[config.mk]
export PLATFORM = ihp-sg13g2
export DESIGN_NAME = accumulator_ctrl
export DESIGN_NICKNAME = d
export VERILOG_FILES = /design/src/rtl/accumulator_ctrl.sv
export SDC_FILE = /design/constraint.sdc
export NUM_CORES = 1
export LEC_CHECK = 0
export ABC_AREA = 1
export BUFFER_PORTS_ARGS = -buffer_cell sg13g2_buf_2
export CORE_MARGIN = 25
export CORE_UTILIZATION = 58
export CTS_BUF_LIST = sg13g2_buf_16
export DETAILED_ROUTE_END_ITERATION = 6
export PLACE_DENSITY = 0.82
export RECOVER_POWER = 50
export SYNTH_ARGS = -nofsm -noshare
export SYNTH_HDL_FRONTEND = slang
export SYNTH_SLANG_ARGS = --single-unit
[constraint.sdc]
create_clock -name clk -period 2.5 [get_ports clk]
set_clock_uncertainty 0.15 [all_clocks]
set_input_delay 0.25 -clock clk [delete_from_list [all_inputs] [get_ports clk]]
set_output_delay 0.25 -clock clk [all_outputs]
set_load 0.01 [all_outputs]
[src/rtl/accumulator_ctrl.sv]
// rtl/accumulator_ctrl.sv - accumulator bank sequencer: K-pass accumulate then row drain
//
// Purpose:
//   Steers accumulator_bank addr/wr_en/acc_mode while a tiled matmul streams
//   one partial-sum row per psum_valid. Pass 0 overwrites, later passes
//   accumulate. After the last pass every row is drained to the consumer
//   under a valid/ready handshake. Then done pulses once.
//
// Ports:
//   clk, rst        clock; asynchronous active-high reset
//   start           one-cycle job start, only honoured in IDLE
//   cfg_seq_len     rows per pass (1..2^ADDR_WIDTH), latched on start
//   cfg_k_tiles     number of K passes (>=1), latched on start
//   psum_valid      one psum row presented this cycle
//   acc_addr        bank address
//   acc_wr_en       bank write enable
//   acc_mode        bank mode, 0 overwrite / 1 accumulate
//   drain_valid     bank read data for drain_row is valid
//   drain_ready     consumer accepts the drained row
//   drain_row       index of the row being drained
//   busy            job in progress (state != IDLE)
//   done            one-cycle pulse after the last row is accepted
//   cfg_err         one-cycle pulse when start is rejected for bad config
//   perf_stall      (ACC_CTRL_PERF_EN only) saturating stall-cycle counter
//
// Optional feature macro: ACC_CTRL_PERF_EN

module accumulator_ctrl #(
  parameter int ADDR_WIDTH = 8,
  parameter int KT_WIDTH   = 8
) (
  input  logic                  clk,
  input  logic                  rst,
  input  logic                  start,
  input  logic [ADDR_WIDTH:0]   cfg_seq_len,
  input  logic [KT_WIDTH-1:0]   cfg_k_tiles,
  input  logic                  psum_valid,
  output logic [ADDR_WIDTH-1:0] acc_addr,
  output logic                  acc_wr_en,
  output logic                  acc_mode,
  output logic                  drain_valid,
  input  logic                  drain_ready,
  output logic [ADDR_WIDTH-1:0] drain_row,
  output logic                  busy,
  output logic                  done,
`ifdef ACC_CTRL_PERF_EN
  output logic                  cfg_err,
  output logic [31:0]           perf_stall
`else
  output logic                  cfg_err
`endif
);

  typedef enum logic [1:0] {S_IDLE, S_ACCUM, S_DRAIN, S_DONE} state_t;

  localparam logic [ADDR_WIDTH:0]   MAX_ROWS = {1'b1, {ADDR_WIDTH{1'b0}}};
  localparam logic [ADDR_WIDTH:0]   SEQ_ONE  = (ADDR_WIDTH+1)'(1);
  localparam logic [KT_WIDTH-1:0]   KT_ONE   = KT_WIDTH'(1);
  localparam logic [ADDR_WIDTH-1:0] ROW_ONE  = ADDR_WIDTH'(1);

  state_t                state_q, state_d;
  logic [ADDR_WIDTH-1:0] row_cnt_q, row_cnt_d;
  logic [KT_WIDTH-1:0]   kt_cnt_q, kt_cnt_d;
  logic [ADDR_WIDTH:0]   seq_len_q, seq_len_d;
  logic [KT_WIDTH-1:0]   k_tiles_q, k_tiles_d;
  logic                  cfg_err_q, cfg_err_d;

  logic cfg_bad;
  logic start_ok;
  logic last_row;
  logic last_kt;
  logic accept;

  assign cfg_bad  = (cfg_seq_len == '0) || (cfg_seq_len > MAX_ROWS) || (cfg_k_tiles == '0);
  assign start_ok = (state_q == S_IDLE) && start && !cfg_bad;
  // Compare in ADDR_WIDTH+1 bits so a 2^ADDR_WIDTH row pass ends at row 255, not 0
  assign last_row = ({1'b0, row_cnt_q} == (seq_len_q - SEQ_ONE));
  assign last_kt  = (kt_cnt_q == (k_tiles_q - KT_ONE));
  assign accept   = (state_q == S_DRAIN) && drain_ready;

  // State register and datapath flops
  always_ff @(posedge clk or posedge rst) begin
    if (rst) begin
      state_q   <= S_IDLE;
      row_cnt_q <= '0;
      kt_cnt_q  <= '0;
      seq_len_q <= '0;
      k_tiles_q <= '0;
      cfg_err_q <= 1'b0;
    end else begin
      state_q   <= state_d;
      row_cnt_q <= row_cnt_d;
      kt_cnt_q  <= kt_cnt_d;
      seq_len_q <= seq_len_d;
      k_tiles_q <= k_tiles_d;
      cfg_err_q <= cfg_err_d;
    end
  end

  // Next-state logic
  always_comb begin
    state_d = state_q;
    case (state_q)
      S_IDLE:  if (start_ok) state_d = S_ACCUM;
      S_ACCUM: if (psum_valid && last_row && last_kt) state_d = S_DRAIN;
      S_DRAIN: if (accept && last_row) state_d = S_DONE;
      S_DONE:  state_d = S_IDLE;
      default: state_d = S_IDLE;
    endcase
  end

  // Counter and config next values
  always_comb begin
    row_cnt_d = row_cnt_q;
    kt_cnt_d  = kt_cnt_q;
    seq_len_d = seq_len_q;
    k_tiles_d = k_tiles_q;
    cfg_err_d = 1'b0;
    case (state_q)
      S_IDLE: begin
        if (start) begin
          if (cfg_bad) begin
            cfg_err_d = 1'b1;
          end else begin
            seq_len_d = cfg_seq_len;
            k_tiles_d = cfg_k_tiles;
            row_cnt_d = '0;
            kt_cnt_d  = '0;
          end
        end
      end
      S_ACCUM: begin
        if (psum_valid) begin
          // Row wrap also covers the hand-off to DRAIN, which starts at row 0
          if (last_row) begin
            row_cnt_d = '0;
            kt_cnt_d  = kt_cnt_q + KT_ONE;
          end else begin
            row_cnt_d = row_cnt_q + ROW_ONE;
          end
        end
      end
      S_DRAIN: begin
        if (accept) row_cnt_d = last_row ? '0 : row_cnt_q + ROW_ONE;
      end
      default: begin
        row_cnt_d = '0;
        kt_cnt_d  = '0;
      end
    endcase
  end

  // Outputs
  always_comb begin
    acc_addr    = '0;
    acc_wr_en   = 1'b0;
    acc_mode    = 1'b0;
    drain_valid = 1'b0;
    drain_row   = '0;
    busy        = (state_q != S_IDLE);
    done        = (state_q == S_DONE);
    cfg_err     = cfg_err_q;
    case (state_q)
      S_ACCUM: begin
        acc_addr  = row_cnt_q;
        acc_wr_en = psum_valid;
        acc_mode  = (kt_cnt_q != '0);
      end
      S_DRAIN: begin
        // Bank read is asynchronous, so data for row_cnt_q is valid this cycle
        acc_addr    = row_cnt_q;
        drain_row   = row_cnt_q;
        drain_valid = 1'b1;
      end
      default: ;
    endcase
  end

`ifdef ACC_CTRL_PERF_EN
  logic [31:0] perf_stall_q, perf_stall_d;

  always_ff @(posedge clk or posedge rst) begin
    if (rst) perf_stall_q <= '0;
    else     perf_stall_q <= perf_stall_d;
  end

  always_comb begin
    perf_stall_d = perf_stall_q;
    if (start_ok) begin
      perf_stall_d = '0;
    end else if (((state_q == S_ACCUM) && !psum_valid) ||
                 ((state_q == S_DRAIN) && !drain_ready)) begin
      if (perf_stall_q != 32'hFFFF_FFFF) perf_stall_d = perf_stall_q + 32'd1;
    end
  end

  assign perf_stall = perf_stall_q;
`endif

endmodule

---- Word-level counts from Yosys, hierarchy flattened ----
Cells that the tools add are included.
W data, S select, Z words.
storage, ports and cells
  register bits ........................... 36
  bits in latches ......................... 0
  bits in writable memories ............... 0
  ROM bits ................................ 0
  input port bits ......................... 22
  output and inout port bits .............. 22
  logic and storage cells ................. 66
  memories ................................ 0
cells by class
  $add $sub $neg .......................... 4
  multiply operators ...................... 0
  divide/modulo/power cells ............... 0
  $lt $le $gt $ge ......................... 1
  equal/unequal tests ..................... 13
  shift operators ......................... 0
  mux-type cells .......................... 21
  bitwise logic cells ..................... 2
  reductions and logical operators ........ 19
operators by type and width
  kind                   count
  $mux W8                9
  $pmux W8 S3            2
  $add A8 B1 Y8 const B  2
  $ne A2 B2 Y1 const B   7
  $eq A8 B9 Y1           1
  $gt A9 B9 Y1 const B   1
  $logic_not A9 Y1       1
  $sub A9 B1 Y9 const B  1
  $eq A8 B8 Y1           1
  $logic_not A8 Y1       1
  $pmux W2 S4            1
  $reduce_bool A8 Y1     1
  $sub A8 B1 Y8 const B  1
  $logic_and A1 B1 Y1    6
  $mux W1                6
  $mux W2                3
  $reduce_and A3 Y1      2
  $reduce_and A5 Y1      1
  $eq A2 B2 Y1 const B   2
  $reduce_and A4 Y1      1
  $eq A2 B1 Y1 const B   1
  $logic_not A2 Y1       1
  $logic_or A1 B1 Y1     2
  $ne A2 B1 Y1 const B   1
  other kinds (4)        5

---- Longest topological paths before layout ----
Gate-level depths: netlist (run 1).
  word-level depth ........................ 7
  depth in mapped cells ................... 14
  depth with buffers taken out ............ 14

---- Least setup slack after synthesis (run 1) ----
No wires, ideal clock.
  path kind ............................... input to register
  start point ............................. in cfg_seq_len[0]
  end point ............................... reg row_cnt_q[2]
  setup time .............................. 132 ps
  arrival time ............................ 1159 ps
  required time ........................... 2218 ps
  path slack .............................. 1059 ps
  stages .................................. 10
  path buffers ............................ 1
  path through ............................ inv_1 -> nand4_1 -> o21ai_1 -> nand2_1 -> nand2_1 -> nand3_1 -> buf_1 -> nor2_1 -> a21oi_1 -> nor3_1
on the way
  word-level cells in the longest chain between the ends .. 5
  elaborated cells between the ends (all ways) .. 6
  those cells by class .................... order compare: 1; eq/ne: 1; reduce/logical: 4
ends and longest elaborated chain
  element                                                  RTL line  source
  start: declaration                                       35        input logic [ADDR_WIDTH:0] cfg_seq_len,
  $gt A9 B9 Y1 / $logic_not A9 Y1 (equally long branches)  74        assign cfg_bad = (cfg_seq_len == '0) || (cfg_seq_len > MAX_ROWS) || (cfg_k_tiles == '0);
  $logic_or A1 B1 Y1 (*) (2 in series)                     74
  $ne A2 B2 Y1 (no source line) (*)                        -
  $reduce_and A4 Y1 (no source line) (*)                   -
  end signal: assignment                                   92        row_cnt_q <= row_cnt_d;
  end: declaration                                         62        logic [ADDR_WIDTH-1:0] row_cnt_q, row_cnt_d;
Mark *: on every way between the ends. The rest lies on a longest branch, timed or not.
A chain may end at the register's enable or synchronous reset.

---- Worst setup path after layout (run 1) ----
  start point ............................. in cfg_seq_len[3]
  end point ............................... reg row_cnt_q[2]
The elaborated chain is that of the path after synthesis.

==> results_dict.tcl, run 1 <==
set metrics [dict create \
    status "finished, final reports clean" \
    start_util_pct 60.4 \
    relSlewSlack_pct 87.9 \
    synth_seq_area_share_pct 41.1 \
    cts_tree "built" \
    clkSlewWorstSetupHoldPaths_ns 0.02 \
    path_depth 10 \
    clock_latency_ns 0.16 \
    rrSetupSlack_ns 0.87 \
    layout_common_cells "nand2_1 (77), nor2_1 (52), inv_1 (48)" \
    fp.dieH_um 136 \
    syn_avg_cell_area_sq_um 12.9 \
    nFillCells 343 \
    cellPowerDensity_mw_per_mm2 495 \
    routabilityCongestion 0.526 \
    gr-usage-metal4_pct 0 \
    synth_cells 333 \
    worst-path-buf-inv 2 \
    use_metal2_pct 14.1 \
    postCtsSetupRepairBufs 0 \
    grt_util_all_layers_pct 5.89 \
    drv_fanout 0 \
    firstDrtPassIters 5 \
    ys_types 25 \
    worst_slack_ns 0.839 \
    ys_ff_latch 36 \
    regToRegEndpoint "kt_cnt_q[5]" \
    ir_worst_vdd_uv 5290 \
    utilization_pct 72.0 \
    wl_per_cell_um 18.6 \
    grt_max_degree 9 \
    cp_common_cell "nand2_1" \
    drc 0 \
    dieArea_sq_mm 0.0185 \
    drtIter0Drc 121 \
    boundaryPins 44 \
    grtUsagemetal3_pct 9.90 \
    dp_slack_ns 0.713 \
    stdcell_area_sq_mm 0.00511 \
    p_leak_uw 0.157 \
    dpl_cell_area_sq_mm 0.00470 \
    fp.coreArea_sq_mm 0.00711 \
    hold_viol 0 \
    antenna_found_initial 0 \
    hold_ws_ns 0.111 \
    ant_nets 0 \
    worst-path-max-fanout 8 \
    clkSinkCount 36 \
    timing.setup.tns_ns 0 \
    maxSlewViolCount 0 \
    crit_arrival_ns 1.53 \
    htree_num_levels 3 \
    hpwl_mm 6.13 \
    tightest_slew_ns 0.304 \
    tap_cells 0 \
    cts_resized 0 \
    area_delta_synth_final_pct 19.2 \
    cts_buffers 9 \
    grt.overflow.total 0 \
    period_minus_slack_ns 1.66 \
    grt_pass1_vias 2148 \
    cp-end-kind "flop" \
    cp_slowest_stage_delay_ns 0.29 \
    cp_top_family "simple AND/OR/NAND/NOR gates" \
    r2r_start "seq_len_q[1]" \
    clockBufferDepth 2 \
    port_buffers 43 \
    grt_busiest_layer "Metal2" \
    clockRootBuffer "buf_16" \
    drt-total-wl_mm 7.31 \
    diodes 0 \
    drv_cap 0 \
    drive_gt1_share_pct 14.7 \
    clock.fmax_mhz 602 \
    nNetsFinal 414 \
    critPathLaunchType "input pin" \
    crit_start "cfg_seq_len[3]" \
    final_common_cell "nand2_1" \
    cp-endpoint "row_cnt_q[2]" \
    syn_area_sq_mm 0.00429 \
    period_share_pct 66.4 \
    syn_nets 355 \
    rsz0062_at_grt "no" \
    postCtsHoldBufs 0 \
    num_rows 22 \
    hp-class "in -> reg" \
    path_cells "buf_2, inv_1, nand4_1, o21ai_1, nand2_1, nand2_1, nand3_1, nor2_1, a21oi_1, nor3_1" \
    crit_path_top_delay_cell "nand3_1" \
    required_ns 2.37 \
    via_count 2180 \
    grt_pass1_wl_mm 12.2 \
    crit_type "in -> reg" \
    reg2reg_depth 10 \
    die_x_um 136 \
    yosysWarnings 1 \
    setup_viol 0 \
    routed_via_density 5.53 \
]
[report_power, final]
group / total (uW) / internal, uW / switching (uW)
registers: 1120 / 1020 / 100
clock network: 714 / 526 / 188
logic: 700 / 282 / 419
total: 2530 / 1830 / 706
[metal layers]
| metal | wire length [um] | vias to the layer above | share of wire [%] |
|---|---|---|---|
| Metal3 | 3430 | 31 | 47 |
| Metal1 | - | 1210 | - |
| Metal4 | 168 | 0 | 2.3 |
| Metal5 | 0 | - | 0 |
| Metal2 | 3710 | 939 | 51 |
[registers in the layout, summed over array words and instances (netlist names)]
| signal | cells |
|---|---|
| seq_len_q | 9 |
| row_cnt_q | 8 |
| state_q | 2 |
| cfg_err | 1 |
| kt_cnt_q | 8 |
| k_tiles_q | 8 |
[cell families (layout without fill, tap and decap cells)]
logic type	count (synthesis)	in the layout	share of synthesized area [%]
XOR/XNOR	21	21	7.11
multiplexers	3	3	1.27
AO/OA/AOI/OAI	27	27	5.84
AND/OR/NAND/NOR	195	195	37.6
buffers and inverters	51	112	7.11
flip-flops	36	36	41.1
[Yosys cell counts (all sizes together)]
library cell / n / area share [%]
nor2: 56 / 9.8
nand4: 13 / 3.3
nor3: 11 / 2.5
and2: 1 / 0.21
nand3: 15 / 3.2
nor4: 4 / 1.0
nand2: 84 / 15
xnor2: 17 / 5.8
xor2: 4 / 1.4
dfrbpq: 36 / 41
buf: 7 / 1.5
a21oi: 14 / 3.1
nand2b: 3 / 0.89
and3: 1 / 0.30
o21ai: 13 / 2.7
nor2b: 7 / 1.6
mux2: 3 / 1.3
inv: 44 / 5.6
[worst min path at each step]
stage	from	to	slack (ns)	cells past startpoint
after global routing	start	cfg_err	0.10	2
after floorplan	seq_len_q[3]	seq_len_q[3]	0.13	2
after detailed placement	seq_len_q[6]	seq_len_q[6]	0.15	2
final	start	cfg_err	0.11	2
after global placement	seq_len_q[6]	seq_len_q[6]	0.15	2
after CTS	start	cfg_err	0.1	2
[layout make-up]
class                           count  area, sq um  share of cell area (%)
Clock buffer                        9          408                    7.98
Inverter                           44          240                    4.68
Clock inverter                      4         21.8                   0.426
Timing Repair Buffer               55          459                    8.98
Sequential cell                    36         1760                    34.5
Multi-Input combinational cell    246         2220                    43.4
[stage by stage]
step	power, uW	std cells
after floorplan	1660	333
after global placement	1800	381
after detailed placement	1820	381
after CTS	2550	394
after global routing	2690	394
final	2530	394
(Power assumes the default switching activity.)
==> inputs of run 2 (changes only) <==
--- a/config.mk
+++ b/config.mk
@@ -5,13 +5,13 @@
 export SDC_FILE = /design/constraint.sdc
 export NUM_CORES = 1
 export LEC_CHECK = 0
-export ABC_AREA = 1
+export ABC_AREA = 0
 export BUFFER_PORTS_ARGS = -buffer_cell sg13g2_buf_2
 export CORE_MARGIN = 25
-export CORE_UTILIZATION = 58
+export CORE_UTILIZATION = 57
 export CTS_BUF_LIST = sg13g2_buf_16
 export DETAILED_ROUTE_END_ITERATION = 6
-export PLACE_DENSITY = 0.82
+export PLACE_DENSITY = 0.8
 export RECOVER_POWER = 50
 export SYNTH_ARGS = -nofsm -noshare
 export SYNTH_HDL_FRONTEND = slang
==> constraint.sdc (replaced) <==
create_clock -name clk -period 1.6 [get_ports clk]
set_clock_uncertainty 0.15 [all_clocks]
set_input_delay 0.16 -clock clk [delete_from_list [all_inputs] [get_ports clk]]
set_output_delay 0.16 -clock clk [all_outputs]
set_load 0.01 [all_outputs]
==> results_dict.tcl, run 2 <==
set metrics [dict create \
    status "finished, final reports clean" \
    largest_reg_flops 9 \
    cellPowerDensity_mw_per_mm2 633 \
    synth_ff_type "dfrbpq_1" \
    drt-total-wl_mm 9.20 \
    postCtsHoldBufs 0 \
    yosysTopAreaCellShare_pct 40.4 \
    maxSlewViolCount 0 \
    htree_num_levels 3 \
    port_buffers 43 \
    ys_types 37 \
    cp-end-kind "flop" \
    clock.fmax_mhz 634 \
    die_x_um 137 \
    hold_viol 0 \
    final_common_cell "buf_2" \
    yosys.area.top_type "dfrbpq_1" \
    yosysMostFrequentCell "dfrbpq_1" \
    rsz0062_at_grt "yes" \
    hold_ws_ns 0.0477 \
    cp_top_family "simple AND/OR/NAND/NOR gates" \
    ant_nets 0 \
    grt_util_all_layers_pct 6.69 \
    wl_per_cell_um 24.4 \
    synth_cells 281 \
    routed_via_density 5.99 \
    p_sw_share_pct 24.5 \
    antenna_found_initial 0 \
    dp_slack_ns -0.0212 \
    synthTopCellsByCount "dfrbpq_1 (36), nor2_1 (20), o21ai_1 (20)" \
    nNetsFinal 397 \
    tightest_slew_ns 0.284 \
    p_sw_uw 854 \
    cp_slowest_stage_delay_ns 0.20 \
    fp.coreArea_sq_mm 0.00722 \
    num_rows 22 \
    required_ns 1.49 \
    crit_arrival_ns 1.47 \
    critPathLaunchType "flop" \
    r2r_start "seq_len_q[3]" \
    hpwl_mm 7.22 \
    yosysWarnings 1 \
    cts_buffers 9 \
    ys_ff_latch 36 \
    worst-path-buf-inv 2 \
    worst_slack_ns 0.0238 \
    pwr-share-comb_pct 23.7 \
    regMostFlops "seq_len_q" \
    grt_pass1_vias 2313 \
    drv_fanout 0 \
    drc 0 \
    period_minus_slack_ns 1.58 \
    p_leak_uw 0.146 \
    clockRootBuffer "buf_16" \
    clkSinkCount 36 \
    layout_common_cells "buf_2 (46), buf_1 (43), dfrbpq_1 (34)" \
    power_frac_clock_pct 32.2 \
    p_int_uw 2630 \
    fin_cells 377 \
    p_seq_share_pct 44.1 \
    ys_top_cells_by_area "dfrbpq_1 (40%), mux2_1 (7.9%), o21ai_1 (4.2%)" \
    grt_max_degree 9 \
    period_share_pct 98.5 \
    nFillCells 323 \
    drv_cap 0 \
    drive_gt1_share_pct 20.4 \
    start_util_pct 60.4 \
    grt.overflow.total 0 \
    dieArea_sq_mm 0.0189 \
    clkSlewWorstSetupHoldPaths_ns 0.02 \
    synth_seq_area_share_pct 40.4 \
    firstDrtPassIters 4 \
    dpl.cell_count 354 \
    cts_tree "built" \
    path_cells "buf_1, xor2_1, nor4_2, nor4_1, or2_1, nor4_2, a221oi_1, buf_2, a21o_1" \
    fp.dieH_um 137 \
    clock_latency_ns 0.16 \
    rrSetupSlack_ns 0.02 \
    grt_pass1_wl_mm 14.6 \
    drtIter0Drc 154 \
    worst-path-max-fanout 8 \
    cp_common_cell "nor4_2" \
    setup_viol 0 \
    tap_cells 0 \
    utilization_pct 76.2 \
    ir_worst_vdd_uv 6250 \
    area_delta_synth_final_pct 26.1 \
    boundaryPins 44 \
    crit_path_top_delay_cell "dfrbpq_2" \
    relSlewSlack_pct 88.7 \
    syn_nets 303 \
    crit_type "reg -> reg" \
    diodes 0 \
    worstHoldStart "cfg_seq_len[7]" \
    syn_avg_cell_area_sq_um 15.5 \
    syn_area_sq_mm 0.00436 \
    timing.setup.tns_ns 0 \
    hp-class "in -> reg" \
    routabilityCongestion 0.503 \
    crit_start "seq_len_q[3]" \
    via_count 2258 \
    clockBufferDepth 2 \
]
-- run 2: final cells by class --
cell class              count  area, sq um  share of cell area [%]
clock buffers               9          408                    7.42
inverters                  15         81.6                    1.48
clock inverters             4         21.8                   0.396
multi-input cells         221         2430                    44.2
repair buffers             92          791                    14.4
flip-flops and latches     36         1770                    32.1
-- run 2: cell families (layout without fill, tap and decap cells) --
kind of cell / count (synthesis) / in the layout / share of synthesized area [%]
xor+xnor: 8 / 8 / 2.66
flops: 36 / 36 / 40.4
compound gates: 51 / 51 / 13.0
mux: 20 / 20 / 8.36
simple gates: 142 / 142 / 31.1
buf+inv: 24 / 120 / 4.49
-- run 2: per-layer routing --
| metal | vias to the layer above | routed length [um] | track usage, % |
|---|---|---|---|
| Metal1 | 1212 | - | - |
| Metal2 | 994 | 4700 | 16.0 |
| Metal3 | 50 | 4180 | 11.1 |
| Metal4 | 2 | 302 | 0.235 |
| Metal5 | - | 20 | 0 |
-- run 2: power by group through the flow --
| stage | sequential [uW] | combinational, uW | clock [uW] |
|---|---|---|---|
| 2_1_floorplan | 1510 | 540 | 0 |
| 3_3_place_gp | 1530 | 759 | 0 |
| 3_5_place_dp | 1540 | 784 | 0 |
| 4_1_cts | 1530 | 800 | 1140 |
| 5_1_grt | 1550 | 919 | 1170 |
| 6_report | 1540 | 826 | 1120 |
-- run 2: final timing paths --
path	to	depth (start not counted)
max	kt_cnt_q[0]	9
min	seq_len_q[7]	2
max reg2reg	kt_cnt_q[0]	9
min reg2reg	k_tiles_q[7]	1
max in group asynchronous	seq_len_q[6]	4
min in group asynchronous	k_tiles_q[4]	2
-- run 2: stage by stage --
stage / power, uW / area (sq um)
2_1_floorplan: 2050 / 4360
3_3_place_gp: 2290 / 4960
3_5_place_dp: 2320 / 4960
4_1_cts: 3470 / 5400
5_1_grt: 3650 / 5500
6_report: 3480 / 5500
-- run 2: timing repair --
action                     4_1_cts  5_1_grt
resized for setup                1        8
gates cloned                     0        0
setup buffers                    2       10
setup endpoints to repair       10       18
pin swaps                        3       17
==> inputs of run 3 (changes only) <==
--- a/config.mk
+++ b/config.mk
@@ -7,8 +7,10 @@
 export LEC_CHECK = 0
 export ABC_AREA = 0
 export BUFFER_PORTS_ARGS = -buffer_cell sg13g2_buf_2
+export CELL_PAD_IN_SITES_DETAIL_PLACEMENT = 1
+export CELL_PAD_IN_SITES_GLOBAL_PLACEMENT = 2
 export CORE_MARGIN = 25
-export CORE_UTILIZATION = 57
+export CORE_UTILIZATION = 37
 export CTS_BUF_LIST = sg13g2_buf_16
 export DETAILED_ROUTE_END_ITERATION = 6
 export PLACE_DENSITY = 0.8
==> results_dict.tcl, run 3 (same netlist as run 2, synthesis figures left out) <==
set metrics [dict create \
    path_cells "nor4_2, a221oi_1, a221oi_1, nor2_2, a21oi_2, buf_1, nand2b_1, o21ai_1" \
    cts_buffers 9 \
    r2r_start "seq_len_q[3]" \
    period_share_pct 96.9 \
    diodes 0 \
    drv_cap 0 \
    cp-end-kind "flop" \
    clock_latency_ns 0.16 \
    boundaryPins 44 \
    clkSinkCount 36 \
    status "finished, final reports clean" \
    drtIter0Drc 79 \
    ff_latch_area_sq_mm 0.00177 \
    period_minus_slack_ns 1.55 \
    path_depth 8 \
    regMostFlops "seq_len_q" \
    final_common_cell "buf_2" \
    antenna_found_initial 0 \
    firstDrtPassIters 4 \
    ir_worst_vdd_uv 7520 \
    hpwl_mm 7.94 \
    cts_tree "built" \
    cellPowerDensity_mw_per_mm2 636 \
    grt_max_degree 9 \
    via_count 2258 \
    drive_gt1_share_pct 21.7 \
    stdcell_area_sq_mm 0.00551 \
    fp.coreArea_sq_mm 0.0114 \
    setup_viol 0 \
    worst-path-buf-inv 1 \
    fp.dieH_um 159 \
    rsz0062_at_grt "yes" \
    relSlewSlack_pct 88.5 \
    drt-total-wl_mm 9.91 \
    layout_common_cells "buf_2 (49), buf_1 (39), dfrbpq_1 (34)" \
    utilization_pct 48.2 \
    wl_per_cell_um 26.2 \
    maxSlewViolCount 0 \
    clock.fmax_mhz 645 \
    nFillCells 799 \
    cp_common_cell "a221oi_1" \
    num_rows 28 \
    cp_top_family "compound AO/OA/AOI/OAI gates" \
    routabilityCongestion 0.500 \
    worst-path-max-fanout 4 \
    crit_arrival_ns 1.43 \
    clockBufferDepth 2 \
    grt_util_all_layers_pct 5.46 \
    drv_fanout 0 \
    rrSetupSlack_ns 0.05 \
    regToRegEndpoint "row_cnt_q[0]" \
    crit_path_top_delay_cell "a221oi_1" \
    nNetsFinal 398 \
    dpl_cell_area_sq_mm 0.00497 \
    multi_input_area_sq_mm 0.00243 \
    largest_reg_flops 9 \
    required_ns 1.48 \
    grt.overflow.total 0 \
    die_x_um 159 \
    tightest_slew_ns 0.289 \
    grt_pass1_vias 2477 \
    cp_slowest_stage_delay_ns 0.22 \
    port_buffers 43 \
    cp-endpoint "row_cnt_q[0]" \
    area_delta_synth_final_pct 26.2 \
    clockRootBuffer "buf_16" \
    holdPathStages 2 \
    start_util_pct 38.2 \
    crit_type "reg -> reg" \
    grt_pass1_wl_mm 16.0 \
    hold_viol 0 \
    hp-class "in -> reg" \
    routed_via_density 5.97 \
    reg2reg_depth 8 \
    ant_nets 0 \
    critPathLaunchType "flop" \
    clkSlewWorstSetupHoldPaths_ns 0.02 \
    crit_start "seq_len_q[3]" \
    dieArea_sq_mm 0.0252 \
    tap_cells 0 \
    p_leak_uw 0.369 \
    htree_num_levels 3 \
    drc 0 \
]
-- run 3: cell types whose count changed in the layout (fill, tap and decap cells not counted) --
cell / delta
nor3_2: -1
mux2_2: +1
mux2_1: -1
buf_2: +3
buf_1: -4
nor3_1: +1
buf_4: +4
buf_8: -2
-- run 3: area by class of cell --
type / instances / area share (%)
timing repair buffer: 93 / 14.5
inverter: 15 / 1.48
sequential: 36 / 32.1
clock inverter: 4 / 0.395
clock buffer: 9 / 7.41
multi-input combinational: 221 / 44.1
-- run 3: routing by layer --
metal | up-vias | GRT usage, % | wire length, um | part of all wire (%)
Metal3 | 17 | 9.00 | 4560 | 46
Metal4 | 0 | 0.0702 | 60 | 0.61
Metal5 | - | 0 | 0 | 0
Metal2 | 1028 | 13.2 | 5290 | 53
Metal1 | 1213 | - | - | -
-- run 3: worst min-delay path by stage --
stage | startpoint | end | slack [ns]
4_1_cts | cfg_seq_len[2] | seq_len_q[2] | 0.04
5_1_grt | cfg_k_tiles[0] | k_tiles_q[0] | 0.04
3_3_place_gp | k_tiles_q[7] | k_tiles_q[7] | 0.17
3_5_place_dp | k_tiles_q[5] | k_tiles_q[5] | 0.18
2_1_floorplan | cfg_k_tiles[0] | k_tiles_q[0] | 0.14
6_report | cfg_seq_len[4] | seq_len_q[4] | 0.05
-- run 3: stage by stage --
step / hold WS (ns) / total power, uW / setup WS, ns / instances / setup TNS [ns]
after detailed placement: 0.184 / 2340 / -0.0218 / 356 / -0.114
after CTS: 0.0363 / 3520 / 0.00310 / 372 / 0
after global routing: 0.0401 / 3680 / -0.0775 / 378 / -0.940
after floorplan: 0.141 / 2050 / 0.118 / 281 / 0
after global placement: 0.172 / 2310 / 0.00935 / 356 / 0
final: 0.0515 / 3500 / 0.0498 / 378 / 0
-- run 3: power by group --
group | switching, uW | total (uW) | internal (uW)
clock | 316 | 1140 | 823
sequential | 109 | 1520 | 1410
combinational | 441 | 845 | 404
total | 866 | 3500 | 2640
-- run 3: repair_timing --
item	CTS	global route
pin swaps	6	9
endpoints found under the setup margin	10	18
hold buffers	0	0
setup buffers	3	6
gates resized for setup	5	4
